$ cat config.mk
export PLATFORM = asap7
export DESIGN_NAME = uart_tx_frame
export DESIGN_NICKNAME = d
export VERILOG_FILES = /design/src/rtl/uart_tx_frame.sv
export SDC_FILE = /design/constraint.sdc
export NUM_CORES = 1
export LEC_CHECK = 0
export CAP_MARGIN = 25
export CORE_ASPECT_RATIO = 0.9
export CORE_UTILIZATION = 60
export CORNER = TC
export CTS_BUF_LIST = BUFx8_ASAP7_75t_R
export CTS_CLUSTER_DIAMETER = 10
export CTS_CLUSTER_SIZE = 20
export DETAILED_ROUTE_END_ITERATION = 10
export DONT_BUFFER_PORTS = 1
export HOLD_SLACK_MARGIN = 3.0
export PLACE_DENSITY = 0.79
export SLEW_MARGIN = 25
export SYNTH_ARGS = -nofsm -noshare
export SYNTH_HDL_FRONTEND = slang
export SYNTH_SLANG_ARGS = --single-unit
$ cat constraint.sdc
# times in ps, capacitances in fF
create_clock -name CLK -period 500 [get_ports CLK]
set_clock_uncertainty 20 [all_clocks]
set_input_delay 75 -clock CLK [delete_from_list [all_inputs] [get_ports CLK]]
set_output_delay 75 -clock CLK [all_outputs]
set_load 10 [all_outputs]
$ cat src/rtl/uart_tx_frame.sv
// UART frame serializer: start bit, DATA_WIDTH data bits LSB first, optional parity, stop bit.
// Each bit is held for PRESCALE clock cycles, with PRESCALE latched when the frame is accepted.
module uart_tx_frame #(
  parameter int DATA_WIDTH = 8
) (
  input  logic                  CLK,
  input  logic                  RST,
  input  logic [DATA_WIDTH-1:0] P_DATA,
  input  logic                  DATA_VALID,
  input  logic                  PAR_EN,
  input  logic                  PAR_TYP,
  input  logic [5:0]            PRESCALE,
  output logic                  TX_OUT,
  output logic                  BUSY
);

  localparam int BIT_W = (DATA_WIDTH > 1) ? $clog2(DATA_WIDTH) : 1;
  localparam logic [BIT_W-1:0] LAST_BIT = BIT_W'(DATA_WIDTH - 1);

  typedef enum logic [2:0] {
    IDLE   = 3'd0,
    START  = 3'd1,
    DATA   = 3'd2,
    PARITY = 3'd3,
    STOP   = 3'd4
  } state_t;

  state_t                r_state;
  logic [5:0]            r_edge_cnt;
  logic [BIT_W-1:0]      r_bit_cnt;
  logic [DATA_WIDTH-1:0] r_data;
  logic                  r_par_en;
  logic                  r_par_typ;
  logic [5:0]            r_prescale;
  logic                  r_tx;
  logic                  r_busy;

  state_t                w_state_next;
  logic [5:0]            w_edge_next;
  logic [BIT_W-1:0]      w_bit_next;
  logic [5:0]            w_prescale;
  logic                  w_bit_done;
  logic                  w_accept;
  logic                  w_tx_next;
  logic                  w_busy_next;

  // A zero prescale would never complete a bit, so it behaves as one cycle per bit.
  assign w_prescale = (PRESCALE == 6'd0) ? 6'd1 : PRESCALE;
  assign w_bit_done = (r_edge_cnt == (r_prescale - 6'd1));
  assign w_accept   = (r_state == IDLE) && DATA_VALID;

  // State register plus frame latches.
  always_ff @(posedge CLK or posedge RST) begin
    if (RST) begin
      r_state    <= IDLE;
      r_edge_cnt <= 6'd0;
      r_bit_cnt  <= '0;
      r_data     <= '0;
      r_par_en   <= 1'b0;
      r_par_typ  <= 1'b0;
      r_prescale <= 6'd0;
      r_tx       <= 1'b1;
      r_busy     <= 1'b0;
    end else begin
      r_state    <= w_state_next;
      r_edge_cnt <= w_edge_next;
      r_bit_cnt  <= w_bit_next;
      r_tx       <= w_tx_next;
      r_busy     <= w_busy_next;
      if (w_accept) begin
        r_data     <= P_DATA;
        r_par_en   <= PAR_EN;
        r_par_typ  <= PAR_TYP;
        r_prescale <= w_prescale;
      end
    end
  end

  // Next-state and counter logic.
  always_comb begin
    w_state_next = r_state;
    w_edge_next  = 6'd0;
    w_bit_next   = '0;
    if (r_state != IDLE) begin
      w_edge_next = w_bit_done ? 6'd0 : (r_edge_cnt + 6'd1);
    end
    case (r_state)
      IDLE: begin
        if (DATA_VALID) w_state_next = START;
      end
      START: begin
        if (w_bit_done) w_state_next = DATA;
      end
      DATA: begin
        w_bit_next = r_bit_cnt;
        if (w_bit_done) begin
          if (r_bit_cnt == LAST_BIT) begin
            w_bit_next   = '0;
            w_state_next = r_par_en ? PARITY : STOP;
          end else begin
            w_bit_next = r_bit_cnt + 1'b1;
          end
        end
      end
      PARITY: begin
        if (w_bit_done) w_state_next = STOP;
      end
      STOP: begin
        if (w_bit_done) w_state_next = IDLE;
      end
      default: w_state_next = IDLE;
    endcase
  end

  // Outputs are decoded from the next state so the flops present each bit on its first cycle.
  always_comb begin
    w_tx_next   = 1'b1;
    w_busy_next = (w_state_next != IDLE);
    case (w_state_next)
      IDLE:    w_tx_next = 1'b1;
      START:   w_tx_next = 1'b0;
      DATA:    w_tx_next = r_data[w_bit_next];
      PARITY:  w_tx_next = r_par_typ ? ~^r_data : ^r_data;
      STOP:    w_tx_next = 1'b1;
      default: w_tx_next = 1'b1;
    endcase
  end

  assign TX_OUT = r_tx;
  assign BUSY   = r_busy;

endmodule

$ cat asap7_excerpts/config.mk
# Some lines of asap7/config.mk
# The design's config.mk overrides what is set with ?=.
export DONT_USE_CELLS          = *x1p*_ASAP7* *xp*_ASAP7*
export DONT_USE_CELLS          += SDF* ICG*
export IO_PLACER_H             ?= M4
export IO_PLACER_V             ?= M5
export MIN_ROUTING_LAYER       ?= M2
export MIN_CLK_ROUTING_LAYER   ?= M4
export MAX_ROUTING_LAYER       ?= M7
$ cat asap7_excerpts/tech.lef
# Some lines of asap7/lef/asap7_tech_1x_201209.lef
LAYER M1
  TYPE ROUTING ;
  DIRECTION VERTICAL ;
  PITCH 0.036 ;
  WIDTH 0.018 ;
END M1
LAYER M2
  TYPE ROUTING ;
  DIRECTION HORIZONTAL ;
  WIDTH 0.018 ;
  PITCH 0.045 0.036 ;
END M2
LAYER M3
  TYPE ROUTING ;
  DIRECTION VERTICAL ;
  PITCH 0.036 ;
  WIDTH 0.018 ;
END M3
LAYER M4
  TYPE ROUTING ;
  DIRECTION HORIZONTAL ;
  PITCH 0.048 ;
  WIDTH 0.024 ;
END M4
LAYER M5
  TYPE ROUTING ;
  DIRECTION VERTICAL ;
  PITCH 0.048 ;
  WIDTH 0.024 ;
END M5
LAYER M6
  TYPE ROUTING ;
  DIRECTION HORIZONTAL ;
  PITCH 0.064 ;
  WIDTH 0.032 ;
END M6
LAYER M7
  TYPE ROUTING ;
  DIRECTION VERTICAL ;
  PITCH 0.064 ;
  WIDTH 0.032 ;
  TYPE ROUTING ;
  DIRECTION VERTICAL ;
END M7
# Some lines of asap7/lef/asap7sc7p5t_28_R_1x_220121a.lef
SITE asap7sc7p5t
  CLASS CORE ;
  SIZE 0.054 BY 0.270 ;
END asap7sc7p5t
$ cat asap7_excerpts/setRC.tcl
# Some lines of asap7/setRC.tcl
# Resistance in kohm and capacitance in fF, per um of wire. Final timing uses extracted values instead.
set_layer_rc -layer M2 -resistance 4.62311E-02 -capacitance 1.84542E-01
set_layer_rc -layer M3 -resistance 3.63251E-02 -capacitance 1.53955E-01
set_layer_rc -layer M4 -resistance 2.03083E-02 -capacitance 1.89434E-01
set_layer_rc -layer M5 -resistance 1.93005E-02 -capacitance 1.71593E-01
set_layer_rc -layer M6 -resistance 1.18619E-02 -capacitance 1.76146E-01
set_layer_rc -layer M7 -resistance 1.25311E-02 -capacitance 1.47030E-01
set_wire_rc -signal -resistance 3.23151E-02 -capacitance 1.73323E-01
set_wire_rc -clock -resistance 5.13971E-02 -capacitance 1.44549E-01
$ cat asap7_excerpts/cells.lib
/* Parts of the Liberty data used for synthesis and timing (excerpt, values as in the source).
   Cells: for some kinds of gate, the type with the most instances after synthesis of the first run.
   Some cells of the worst setup path after synthesis of the first run are included. Some of that
   path's arcs have their delay table, in full. Where several tables fit an arc's edges, the slowest
   sets its delay; tables that set no delay on this path are left out. All files have the units and
   conditions of the first. Other cells, attributes and tables are omitted. */
/* asap7/lib/NLDM/asap7sc7p5t_AO_RVT_TT_nldm_211120.lib.gz */
library (asap7sc7p5t_AO_RVT_TT_nldm_211120) {
  delay_model : table_lookup;
  capacitive_load_unit (1,ff);
  leakage_power_unit : "1pW";
  time_unit : "1ps";
  voltage_unit : "1V";
  nom_temperature : 25;
  nom_voltage : 0.7;
  operating_conditions (PVT_0P7V_25C) {
    process : 1;
    temperature : 25;
    voltage : 0.7;
  }
  lu_table_template (delay_template_7x7_x1) {
    variable_1 : input_net_transition;
    variable_2 : total_output_net_capacitance;
  }
  cell (AO33x2_ASAP7_75t_R) {
    area : 0.1458;
    pin (Y) {
      direction : output;
      function : "(A1 * A2 * A3) + (B1 * B2 * B3)";
      timing () {
        related_pin : "A3";
        timing_sense : positive_unate;
        timing_type : combinational;
        when : "(A1 * A2 * B1 * B2 * !B3)";
        cell_fall (delay_template_7x7_x1) {
          index_1 ("5, 10, 20, 40, 80, 160, 320");
          index_2 ("1.44, 2.88, 5.76, 11.52, 23.04, 46.08, 92.16");
          values ( \
            "41.9016, 46.1647, 52.865, 63.9536, 83.7743, 121.657, 196.721", \
            "43.3666, 47.6251, 54.3365, 65.3592, 85.1545, 123.053, 198.106", \
            "46.0806, 50.3445, 57.0114, 68.1294, 87.9431, 125.825, 200.887", \
            "51.2942, 55.5484, 62.2839, 73.3852, 93.1952, 131.095, 206.146", \
            "61.386, 65.7282, 72.5048, 83.5346, 103.374, 141.275, 216.473", \
            "76.3948, 81.019, 88.1214, 99.5831, 119.758, 157.659, 232.774", \
            "99.0513, 104.163, 111.809, 123.869, 144.296, 182.421, 257.472" \
          );
        }
      }
    }
    pin (A1) {
      direction : input;
      capacitance : 0.492687;
    }
    pin (A2) {
      direction : input;
      capacitance : 0.428966;
    }
    pin (A3) {
      direction : input;
      capacitance : 0.462165;
    }
    pin (B1) {
      direction : input;
      capacitance : 0.525446;
    }
    pin (B2) {
      direction : input;
      capacitance : 0.467888;
    }
    pin (B3) {
      direction : input;
      capacitance : 0.489034;
    }
  }
}
/* asap7/lib/NLDM/asap7sc7p5t_INVBUF_RVT_TT_nldm_220122.lib.gz */
library (asap7sc7p5t_INVBUF_RVT_TT_nldm_211120) {
  cell (INVx1_ASAP7_75t_R) {
    area : 0.04374;
    leakage_power () {
      value : 51.1588;
    }
    pin (Y) {
      direction : output;
      function : "!A";
    }
    pin (A) {
      direction : input;
      capacitance : 0.619928;
    }
  }
}
/* asap7/lib/NLDM/asap7sc7p5t_OA_RVT_TT_nldm_211120.lib.gz */
library (asap7sc7p5t_OA_RVT_TT_nldm_211120) {
  cell (OA21x2_ASAP7_75t_R) {
    area : 0.10206;
    leakage_power () {
      value : 177.822;
    }
    pin (Y) {
      direction : output;
      function : "(A1 * B) + (A2 * B)";
    }
    pin (A1) {
      direction : input;
      capacitance : 0.554684;
    }
    pin (A2) {
      direction : input;
      capacitance : 0.584891;
    }
    pin (B) {
      direction : input;
      capacitance : 0.572654;
    }
  }
}
/* asap7/lib/NLDM/asap7sc7p5t_SEQ_RVT_TT_nldm_220123.lib */
library (asap7sc7p5t_SEQ_RVT_TT_nldm_220123) {
  cell (DFFASRHQNx1_ASAP7_75t_R) {
    area : 0.37908;
    leakage_power () {
      value : 288.555;
    }
    pin (QN) {
      direction : output;
      function : "IQN";
    }
    pin (CLK) {
      direction : input;
      capacitance : 0.462899;
    }
    pin (D) {
      direction : input;
      capacitance : 0.561679;
    }
    pin (RESETN) {
      direction : input;
      capacitance : 0.73979;
    }
    pin (SETN) {
      direction : input;
      capacitance : 1.07945;
    }
    ff (IQN,IQNN) {
      clear : "!SETN";
      clocked_on : "CLK";
      next_state : "!D";
      preset : "!RESETN";
    }
  }
}
/* asap7/lib/NLDM/asap7sc7p5t_SIMPLE_RVT_TT_nldm_211120.lib.gz */
library (asap7sc7p5t_SIMPLE_RVT_TT_nldm_211120) {
  lu_table_template (delay_template_7x7_x1) {
    variable_1 : input_net_transition;
    variable_2 : total_output_net_capacitance;
  }
  cell (NAND2x1_ASAP7_75t_R) {
    area : 0.08748;
    leakage_power () {
      value : 91.2355;
    }
    pin (Y) {
      direction : output;
      function : "(!A) + (!B)";
    }
    pin (A) {
      direction : input;
      capacitance : 0.990183;
    }
    pin (B) {
      direction : input;
      capacitance : 0.990331;
    }
  }
  cell (OR3x1_ASAP7_75t_R) {
    area : 0.08748;
    pin (Y) {
      direction : output;
      function : "(A) + (B) + (C)";
      timing () {
        related_pin : "C";
        timing_sense : positive_unate;
        timing_type : combinational;
        cell_fall (delay_template_7x7_x1) {
          index_1 ("5, 10, 20, 40, 80, 160, 320");
          index_2 ("0.72, 1.44, 2.88, 5.76, 11.52, 23.04, 46.08");
          values ( \
            "27.9606, 31.5357, 37.4773, 47.77, 66.8839, 104.335, 178.991", \
            "29.074, 32.6708, 38.621, 48.8835, 68.0187, 105.477, 180.134", \
            "31.1625, 34.7543, 40.6799, 50.9759, 70.111, 107.56, 182.219", \
            "34.8504, 38.4776, 44.4442, 54.7112, 73.8859, 111.315, 185.969", \
            "40.131, 43.9123, 50.0861, 60.5315, 79.814, 117.305, 191.944", \
            "47.9471, 51.9898, 58.5046, 69.3361, 88.8213, 126.511, 201.259", \
            "60.1479, 64.6324, 71.6151, 82.9485, 102.859, 140.383, 215.225" \
          );
        }
      }
    }
    pin (A) {
      direction : input;
      capacitance : 0.591509;
    }
    pin (B) {
      direction : input;
      capacitance : 0.553062;
    }
    pin (C) {
      direction : input;
      capacitance : 0.553348;
    }
  }
  cell (XNOR2x1_ASAP7_75t_R) {
    area : 0.17496;
    pin (Y) {
      direction : output;
      function : "(A * B) + (!A * !B)";
      timing () {
        related_pin : "A";
        timing_sense : positive_unate;
        timing_type : combinational;
        when : "B";
        cell_fall (delay_template_7x7_x1) {
          index_1 ("5, 10, 20, 40, 80, 160, 320");
          index_2 ("0.72, 1.44, 2.88, 5.76, 11.52, 23.04, 46.08");
          values ( \
            "17.6996, 19.9394, 24.0637, 32.0966, 48.2442, 80.7502, 145.909", \
            "19.3918, 21.6212, 25.8281, 33.9543, 50.0417, 82.5506, 147.715", \
            "22.6639, 24.9484, 29.152, 37.3107, 53.5036, 86.0182, 151.183", \
            "27.9816, 30.2574, 34.5572, 42.8573, 59.1928, 91.6525, 156.847", \
            "35.312, 37.8061, 42.2731, 50.5731, 66.8038, 99.382, 164.512", \
            "45.2438, 47.9869, 52.6594, 61.1154, 77.5503, 110.139, 175.076", \
            "58.4098, 61.5383, 66.6368, 75.4158, 91.9182, 124.48, 189.388" \
          );
        }
      }
    }
    pin (A) {
      direction : input;
      capacitance : 1.51956;
    }
    pin (B) {
      direction : input;
      capacitance : 1.51635;
    }
  }
}
### Use of the excerpt's cells after synthesis of the first run

Instances and area
* DFFASRHQNx1: count 30, total area 11.372 um2
* INVx1: count 20, total area 0.875 um2
* NAND2x1: count 19, total area 1.662 um2
* OA21x2: count 17, total area 1.735 um2
* OR3x1: count 8, total area 0.700 um2
* XNOR2x1: count 2, total area 0.350 um2
* AO33x2: count 1, total area 0.146 um2
* other types (24): count 81, total area 9.331 um2
* all cells: count 178, total area 26.171 um2

### Worst setup path after synthesis of the first run, arc by arc

Ideal clock, no wire load.

* path kind: flip-flop to flip-flop
* clock arrival at the launching flip-flop: 0.0 ps

Arcs
* DFFASRHQNx1: timing arc CLK->QN, edges rise->fall, input slew 0.0 ps, fanout 4, output load 3.57 fF, cell delay 68.7 ps, arrival at the output 68.7 ps
* XNOR2x1: timing arc A->Y, edges fall->fall, input slew 42.5 ps, fanout 3, output load 2.76 fF, cell delay 34.7 ps, arrival at the output 103.4 ps
* OR4x1: timing arc D->Y, edges fall->fall, input slew 27.2 ps, fanout 1, output load 0.39 fF, cell delay 38.9 ps, arrival at the output 142.3 ps
* OA211x2: timing arc B->Y, edges fall->fall, input slew 12.2 ps, fanout 1, output load 0.82 fF, cell delay 35.8 ps, arrival at the output 178.1 ps
* AO211x2: timing arc B->Y, edges fall->fall, input slew 13.5 ps, fanout 4, output load 3.78 fF, cell delay 31.1 ps, arrival at the output 209.2 ps
* XNOR2x1: timing arc B->Y, edges fall->fall, input slew 18.5 ps, fanout 7, output load 5.21 fF, cell delay 35.9 ps, arrival at the output 245.0 ps
* OR3x1: timing arc C->Y, edges fall->fall, input slew 39.7 ps, fanout 1, output load 0.46 fF, cell delay 33.5 ps, arrival at the output 278.5 ps
* AO33x2: timing arc A3->Y, edges fall->fall, input slew 10.7 ps, fanout 1, output load 0.55 fF, cell delay 40.9 ps, arrival at the output 319.4 ps
* OR4x1: timing arc B->Y, edges fall->fall, input slew 12.5 ps, fanout 1, output load 1.06 fF, cell delay 37.8 ps, arrival at the output 357.3 ps
* OA31x2: timing arc A3->Y, edges fall->fall, input slew 16.6 ps, fanout 1, output load 0.56 fF, cell delay 24.6 ps, arrival at the output 381.9 ps

* data arrival time: 381.9 ps
* data required time: 471.2 ps
* setup slack: 89.3 ps

==> results of run 1 <==
==> power by group through the flow <==
stage / combinational [mW] / sequential (mW) / clock, mW
final: 0.00389 / 0.0491 / 0.0591
after global routing: 0.00424 / 0.0491 / 0.0615
after CTS: 0.00383 / 0.0491 / 0.0596
after detailed placement: 0.00382 / 0.0502 / 0
after global placement: 0.00309 / 0.0503 / 0
after floorplan: 0.00325 / 0.0502 / 0
==> state kept, by name, summed over array words and instances, names as in the netlist <==
| name | cells |
|---|---|
| BUSY | 1 |
| TX_OUT | 1 |
| r_bit_cnt | 3 |
| r_data | 8 |
| r_edge_cnt | 6 |
| r_par_en | 1 |
| r_par_typ | 1 |
| r_prescale | 6 |
| r_state | 3 |
==> layout by cell type, fill, tap and decap left out, types with 3 or more instances in the layout <==
cell and instances:
NOR2x1 6, DFFASRHQNx1 30, XNOR2x2 8, OR4x1 3, AO21x1 8, OA211x2 3
XOR2x2 6, BUFx8 5, AND3x1 8, INVx1 20, AOI21x1 3, NAND2x1 19
TIEHIx1 30, OR3x1 8, OA21x2 17, AND2x2 5, AND4x1 7, OAI21x1 5
==> worst max-delay path, delay by kind of cell (launching register included) <==
kind / cells / cell delay (ps)
AO/OA/AOI/OAI: 4 / 147
XOR/XNOR: 2 / 82
flip-flops: 1 / 75
AND/OR/NAND/NOR: 3 / 114
==> area by class of cell <==
cell class | instances | area share (%)
clock inverter | 2 | 0.3956
timing repair buffer | 2 | 0.9891
inverter | 20 | 2.967
sequential | 30 | 38.58
clock buffer | 5 | 2.967
multi-input combinational | 121 | 45.30
tie | 30 | 4.451
tap | 44 | 4.352
==> layer usage <==
layer | vias to the layer above | GRT usage, % | part of all wire [%]
M1 | 631 | - | -
M2 | 906 | 17.43 | 40
M3 | 69 | 14.22 | 48
M4 | 13 | 2.961 | 7.5
M5 | 0 | 2.655 | 3.8
M6 | 0 | 0 | 0
M7 | - | 0 | 0
==> cells by family after synthesis <==
group | after synthesis
other cells | 1
compound gates | 39
simple gates | 66
buf+inv | 26
flops | 30
xor+xnor | 16
==> final timing paths <==
kind / from / end / depth (start not counted)
min in group CLK: P_DATA[2] / r_data[2] / 1
min reg2reg: r_prescale[0] / r_prescale[0] / 1
max reg2reg: r_edge_cnt[3] / TX_OUT / 9
min: RST / r_state[2] / 1
max in group asynchronous: RST / r_data[3] / 3
max: r_edge_cnt[3] / TX_OUT / 9
==> per-stage QoR <==
stage	setup slack (ps)	std cells	util, %	hold WS, ps
2_1_floorplan	89.35	207	-	49.20
3_3_place_gp	62.77	245	68.68	51.59
3_5_place_dp	56.85	247	69.39	52.43
4_1_cts	54.59	254	71.80	15.27
5_1_grt	42.83	254	71.80	13.51
6_report	52.57	254	71.80	13.93
==> results.md, run 1 <==
* Boundary pin count at 21
* DP HPWL at 334.9 µm
* Reg2reg setup slack at 53 ps
* Top-area cell type share of the netlist area at 43.45%
* Vias per inst at 6.374
* Seq pwr share at 43.8%
* IO Port Bufs at 0
* Dominant cell by count in the synthesized netlist: DFFASRHQNx1
* Main synth FF type: DFFASRHQNx1
* Post-route setup TNS at 0 ps
* Sequential element share of the synthesized area at 43.45%
* Crit path max fanout at 13
* Total core area at 41.06 µm²
* Die W at 8.961 µm
* RePlAce Congestion at 0.5433
* WL M4 at 31 µm
* Routed vias at 1,619
* DR WL/cell at 1.638 µm
* Period utilisation layout at 89.49%
* Mapped Cells at 178
* Clock sink count at 30
* Worst Path Required at 519 ps
* Post-synthesis adder-cell area fraction at 0%
* Leakage at 24.95 nW
* Worst VDD drop at 1.802 mV
* Die Area at 74.06 µm²
* Power Total at 0.1121 mW
* Pin count of the biggest net entering global routing at 25
* Distinct cells, synth at 31
* Fillers at 217
* Leading area contributor after synthesis: DFFASRHQNx1
* Seq cells post-synth at 30
* Simple-Gate Fraction of Synth Area at 24.62%
* Vias in the first global route at 1,610
* Switching portion of total power at 24.47%
* Most frequent cells after synthesis: DFFASRHQNx1, INVx1, NAND2x1, OA21x2
* Syn avg cell area at 0.1470 µm²
* Total number of H-tree levels at 2
* Asr flop ratio synth at 100.0%
* Compound-gate portion of the synthesized area at 16.49%
* Sequential cell area at 11.37 µm²
* Die height at 8.265 µm
* Synth Warn # at 1
* Synth-to-Final Area Change at 12.65%
* Initial Util at 63.74%
* Wire length on M2 at 168 µm
* Congestion Overflow GR at 0
* Status: finished clean
* Cts repair resizes at 0
* Drt pass-1 iters at 2
* Row count at 22
* Final #Nets at 229
* Largest family of logic cells by synthesized area: simple AND/OR/NAND/NOR gates
* Placed Area at 28.49 µm²
* Top post-synthesis cells by area: DFFASRHQNx1, OA21x2, NAND2x1, XNOR2x2, XOR2x2
* TritonCTS clock tree: built
* Clk buf depth at 2
* Pwr dens at 3802 nW/µm²
* DRC Markers at 0
* Clk slew on worst S/H paths at 14 ps
* Int Power at 0.08464 mW
* Worst-Margin Slew at 198.7 ps
* Setup Crit Path Kind: reg -> reg
* Worst-skew pair later-pin latency at 46 ps
* Relative slew slack at 37.91%
* Overall global routing resource usage at 7.559%
* Final wirelength at 416 µm
* Antenna diodes at 0
* Slew Viols, Final at 0
* Combinational power share at 3.5%
* XOR/XNOR share of the synthesized area at 9.916%
* Crit-path cells: XNOR2x1, OR4x1, OA211x2, AO211x2, XNOR2x1, OR3x1, AO33x2, OR4x1, OA31x2
* Setup Buffers After CTS at 0
* Final Critical Period at 447.4 ps
* WL M3 at 200 µm
* Worst EP arrival at 467 ps
* Worst min-delay path class: in -> async
* Initial drt markers at 9
* First-pass GRT wire length at 710 µm
* Net Switching at 0.02742 mW
* Design area at 29.48 µm²
* Slowest-stage cell, CP: DFFASRHQNx1
* Largest stage delay on the critical path at 75 ps
* Area occupied by multi-input gates at 13.36 µm²
* Critical path startpoint category: register
* Antenna viol nets, final at 0
* Synthesized area at 26.17 µm²
* RSZ-0062 raised after global routing: no
* Setup violators final at 0
* Hold Vio Cnt, Final at 0
* Total CTS buffers at 5
* Root buffer cell: BUFx8
* Share of post-route cells with drive strength above 1 at 27.14%
* Clock Power Share at 52.7%
* Hold buffers post-CTS at 0
* Crit end category: register
* Max Freq at 2235 MHz
* Max cap viols at 0
Power figures use the tool's default switching activity.
==> run 2: changes to the inputs <==
Settings changed: CORE_ASPECT_RATIO 0.9 to 0.6, CORE_MARGIN from default to 1.5.
==> results.md, run 2 (synthesis gave the netlist of run 1 again) <==
* Total number of H-tree levels at 2 (unchanged)
* Max Freq at 2212 MHz (-1.0%)
* Overall global routing resource usage at 6.337% (-1.2 points)
* Status: finished clean
* Power Total at 0.1190 mW (+6.2%)
* Period utilisation layout at 90.43% (+0.94 points)
* Die W at 11.53 µm (+29%)
* Clock sink count at 30 (unchanged)
* Worst min-delay path class: in -> reg
* Hold Vio Cnt, Final at 0 (unchanged)
* Slew Viols, Final at 0 (unchanged)
* Placed insts at 237 (-4.0%)
* Crit path max fanout at 13 (unchanged)
* Most frequent cells in the layout: DFFASRHQNx1, TIEHIx1, INVx1, NAND2x1, OA21x2
* Congestion Overflow GR at 0 (unchanged)
* DRC Markers at 0 (unchanged)
* Cts repair resizes at 0 (unchanged)
* Crit end category: register
* IO Port Bufs at 0 (unchanged)
* Final wirelength at 464 µm (+12%)
* Largest register FFs at 8 (unchanged)
* Worst hold slack at 14.83 ps (+0.8969 ps)
* Hold buffers post-CTS at 0 (unchanged)
* Max cap viols at 0 (unchanged)
* Wire length on M2 at 182 µm (+8.3%)
* Leakage at 24.78 nW (-0.68%)
* Relative slew slack at 36.58% (-1.3 points)
* Total CTS buffers at 5 (unchanged)
* Crit-path cells: NAND2x1, XNOR2x2, OA211x2, AO211x2, XNOR2x1, OR3x1, AO33x2, OR4x1, OA31x2
* Setup Crit Path Kind: reg -> reg
* Routed vias at 1,761 (+8.8%)
* RSZ-0062 raised after global routing: no
* First-pass GRT wire length at 751 µm (+5.8%)
* Die Area at 93.55 µm² (+26%)
* Root buffer cell: BUFx8
* Post-route setup TNS at 0 ps (unchanged)
* Worst-skew pair later-pin latency at 47 ps (about the same)
* Worst-Margin Slew at 202.9 ps (+4.246 ps)
* Largest stage delay on the critical path at 79 ps (+4 ps)
* Synth-to-Final Area Change at 11.31%
* Initial drt markers at 36 (+27)
* Clk buf depth at 2 (unchanged)
* Setup Buffers After CTS at 0 (unchanged)
* RePlAce Congestion at 0.5342 (-1.7%)
* Total core area at 41.20 µm² (+0.36%)
* Critical path startpoint category: register
* Slowest-stage cell, CP: DFFASRHQNx1
* TritonCTS clock tree: built
* Vias per inst at 7.188 (+13%)
* Pwr dens at 4084 nW/µm² (+7.4%)
* Final #Nets at 227 (-0.87%)
* Setup violators final at 0 (unchanged)
* Vias in the first global route at 1,585 (-1.6%)
* Final Critical Period at 452.1 ps (+4.714 ps)
* Boundary pin count at 21 (unchanged)
* Biggest register: r_data
* Drt pass-1 iters at 4 (+2)
* DR WL/cell at 1.894 µm (+16%)
* WL M3 at 208 µm (+4.0%)
* Worst EP arrival at 472 ps (+5 ps)
* Clk slew on worst S/H paths at 14 ps (about the same)
* Finished Layout Cells at 245 (-3.5%)
* Antenna diodes at 0 (unchanged)
* Initial Util at 63.52% (-0.23 points)
* Share of post-route cells with drive strength above 1 at 26.79% (-0.35 points)
* Reg2reg setup slack at 48 ps (-5 ps)
* Antenna viol nets, final at 0 (unchanged)
* Row count at 18 (-18%)
* Worst VDD drop at 2.003 mV (+11%)
* Worst Path Required at 520 ps (about the same)
* Pin count of the biggest net entering global routing at 31 (+24%)
* WL M4 at 64 µm (+110%)
* DP HPWL at 356.4 µm (+6.4%)
* Top Registers: r_data (8), r_edge_cnt (6), r_prescale (6)
* Die height at 8.116 µm (-1.8%)
## run 2: changes by cell type in the layout (fill, tap and decap cells not counted)
cell | before | now
BUFx6f | 2 | 0
BUFx8 | 5 | 6
## run 2: report_power, final
group,total [mW],switching (mW),internal [mW],leakage (nW)
Clock,0.0666,0.0252,0.0414,1.51
Sequential,0.0491,0,0.0491,5.17
Combinational,0.00325,0.00312,0.000109,18.1
## run 2: path summary, 6_finish.rpt
check,start,endpoint,cells after the start
worst max register to register,r_prescale[0],TX_OUT,9
worst min-delay path,P_DATA[1],r_data[1],1
worst min register to register,r_prescale[0],r_prescale[0],1
max in group asynchronous,RST,TX_OUT,1
min in group asynchronous,RST,r_state[2],1
worst max-delay path,r_prescale[0],TX_OUT,9
## run 2: final cells by class
type,instances,area [µm²]
inverter,20,0.8894
tap,36,1.050
tie,30,1.312
fill,197,12.07
clock inverter,2,0.1021
sequential,30,11.37
clock buffer,6,1.050
multi-input combinational,121,13.36
## run 2: routing by layer
layer	up-vias	GRT usage [%]	share of wire, %
M7	-	0	0
M6	0	0	0
M5	0	1.828	1.7
M4	11	3.460	14
M3	141	11.35	45
M2	981	14.66	39
M1	628	-	-
## run 2: worst max-delay path, delay by kind of cell, from the launching register on
| family | cells | cell delay, ps |
|---|---|---|
| AOI/OAI and AO/OA | 4 | 142 |
| and+or+nand+nor | 3 | 114 |
| xor gates and xnor gates | 2 | 87 |
| DFF | 1 | 79 |
## run 2: through the flow
stage               setup WS, ps  area [µm²]  utilization [%]
CTS                        51.90       29.13            70.70
global route               42.19       29.13            70.70
detailed placement         54.77       27.98            67.91
finish                     47.85       29.13            70.70
global placement           62.87       27.96            67.87
floorplan                  89.35       27.44                -
==> run 3: changes to the inputs <==
Settings changed: CORE_ASPECT_RATIO 0.6 to 1.2.
==> results.md, run 3 (synthesis gave the netlist of run 1 again) <==
* Clk buf depth at 2 (unchanged)
* Cts repair resizes at 0 (unchanged)
* FF-to-FF End: TX_OUT
* Total CTS buffers at 5 (unchanged)
* Crit-path cells: XNOR2x1, OR4x1, OA211x2, AO211x2, XNOR2x1, OR3x1, AO33x2, OR4x1, OA31x2
* Die W at 9.028 µm (-22%)
* Initial drt markers at 24 (-33%)
* RR Startpoint: r_edge_cnt[3]
* Clock sink count at 30 (unchanged)
* Hold Vio Cnt, Final at 0 (unchanged)
* Worst VDD drop at 1.447 mV (-28%)
* Biggest register: r_data
* Slew Viols, Final at 0 (unchanged)
* Final #Nets at 229 (+0.88%)
* RePlAce Congestion at 0.5178 (-3.1%)
* Worst EP arrival at 470 ps (-2 ps)
* Sequential cell area at 11.37 µm² (unchanged)
* Clk slew on worst S/H paths at 14 ps (about the same)
* Worst Path Required at 520 ps (about the same)
* Routed vias at 1,685 (-4.3%)
* Worst min-delay path class: in -> async
* Largest register FFs at 8 (unchanged)
* Slowest-stage cell, CP: DFFASRHQNx1
* Leakage at 25.57 nW (+3.2%)
* Switching portion of total power at 21.58% (-2.2 points)
* Final Critical Period at 449.6 ps (-2.567 ps)
* Antenna diodes at 0 (unchanged)
* DRC Markers at 0 (unchanged)
* Critical path startpoint category: register
* Largest stage delay on the critical path at 75 ps (-4 ps)
* Max Freq at 2224 MHz (+0.57%)
* Combinational power share at 2.9% (+0.2 points)
* Wire length on M2 at 146 µm (-20%)
* Die height at 10.23 µm (+26%)
* Area occupied by multi-input gates at 13.36 µm² (unchanged)
* Hold buffers post-CTS at 0 (unchanged)
* Placed Area at 28.72 µm² (+2.7%)
* Crit end category: register
* DR WL/cell at 1.616 µm (-15%)
* Setup Crit Path Kind: reg -> reg
* Initial Util at 62.20% (-1.3 points)
* IO Port Bufs at 0 (unchanged)
* Status: finished clean
* Top Registers: r_data (8), r_edge_cnt (6), r_prescale (6)
* Congestion Overflow GR at 0 (unchanged)
* Pin count of the biggest net entering global routing at 25 (-19%)
* Total number of H-tree levels at 2 (unchanged)
* First-pass GRT wire length at 709 µm (-5.6%)
* Final wirelength at 425 µm (-8.4%)
* Fillers at 230 (+17%)
* Post-route setup TNS at 0 ps (unchanged)
* DP HPWL at 338.5 µm (-5.0%)
* Seq pwr share at 37.2% (-4.1 points)
* Die Area at 92.39 µm² (-1.2%)
* Share of post-route cells with drive strength above 1 at 27.49% (+0.69 points)
* Worst hold slack at 9.750 ps (-5.076 ps)
* RSZ-0062 raised after global routing: no
* Vias in the first global route at 1,575 (-0.63%)
* Worst reg2reg path depth at 9 (unchanged)
* Overall global routing resource usage at 6.285% (-0.052 points)
* Worst-skew pair later-pin latency at 47 ps (about the same)
* Most frequent cells in the layout: DFFASRHQNx1, TIEHIx1, INVx1, NAND2x1, OA21x2
* Synth-to-Final Area Change at 15.10%
* Row count at 26 (+8)
* WL M3 at 211 µm (+1.4%)
* WL M4 at 52 µm (-19%)
* Total core area at 42.08 µm² (+2.1%)
* Reg2reg setup slack at 50 ps (+3 ps)
* TritonCTS clock tree: built
* Drt pass-1 iters at 3 (-1)
* Crit path max fanout at 13 (unchanged)
* Setup Buffers After CTS at 0 (unchanged)
* Net Switching at 0.02851 mW (+0.61%)
* Clock Power Share at 59.9% (+3.9 points)
* Max Used Layer: M5
* Boundary pin count at 21 (unchanged)
* Setup violators final at 0 (unchanged)
* Worst-Margin Slew at 193.1 ps (-9.888 ps)
* Relative slew slack at 39.67% (+3.1 points)
* Vias per inst at 6.407 (-11%)
* Root buffer cell: BUFx8
* Max cap viols at 0 (unchanged)
* Design area at 30.12 µm² (+3.4%)
* Pwr dens at 4386 nW/µm² (+7.4%)
* Int Power at 0.1036 mW (+14%)
* Antenna viol nets, final at 0 (unchanged)
* Period utilisation layout at 89.92% (-0.51 points)
* Core Util, Final at 71.59% (+0.89 points)
[run 3: cell types whose count changed in the layout (fill, tap and decap cells not counted), sizes merged]
| cell | delta |
|---|---|
| BUF | +4 |
| INV | -2 |
[run 3: worst max-delay path by stage]
stage | end | start
floorplan | TX_OUT | r_edge_cnt[3]
global placement | TX_OUT | r_edge_cnt[3]
global route | TX_OUT | r_edge_cnt[3]
CTS | TX_OUT | r_edge_cnt[3]
finish | TX_OUT | r_edge_cnt[3]
detailed placement | TX_OUT | r_edge_cnt[3]
[run 3: layer usage]
metal	GRT usage (%)	up-vias
M6	0	0
M5	2.547	0
M1	-	633
M7	0	-
M3	12.60	106
M4	3.737	15
M2	11.99	931
[run 3: power by group through the flow]
| stage | clock network, mW | registers, mW | logic [mW] |
|---|---|---|---|
| 2_1_floorplan | 0 | 0.0502 | 0.00325 |
| 3_3_place_gp | 0 | 0.0503 | 0.00308 |
| 3_5_place_dp | 0 | 0.0502 | 0.00378 |
| 4_1_cts | 0.0792 | 0.0491 | 0.00379 |
| 5_1_grt | 0.0817 | 0.0491 | 0.00419 |
| 6_report | 0.0792 | 0.0491 | 0.00383 |
[run 3: layout make-up]
cell class | count | share of cell area (%)
well taps | 52 | 5.034
tie cells | 30 | 4.356
repair buffers | 2 | 0.9681
flip-flops and latches | 30 | 37.75
inverters | 20 | 2.904
multi-input cells | 121 | 44.34
clock buffers | 8 | 4.647
[run 3: per-stage QoR]
stage | instances | total power, mW | setup WS, ps
final | 263 | 0.1321 | 50.42
after global routing | 263 | 0.1350 | 43.63
after CTS | 263 | 0.1322 | 52.64
after detailed placement | 255 | 0.05398 | 56.04
after global placement | 253 | 0.05333 | 62.25
after floorplan | 207 | 0.05349 | 89.35
[run 3: critical path, delay by kind of cell (launching register included)]
family,cells,cell delay (ps)
simple gates,3,115
compound gates,4,149
xor+xnor,2,82
flops,1,75
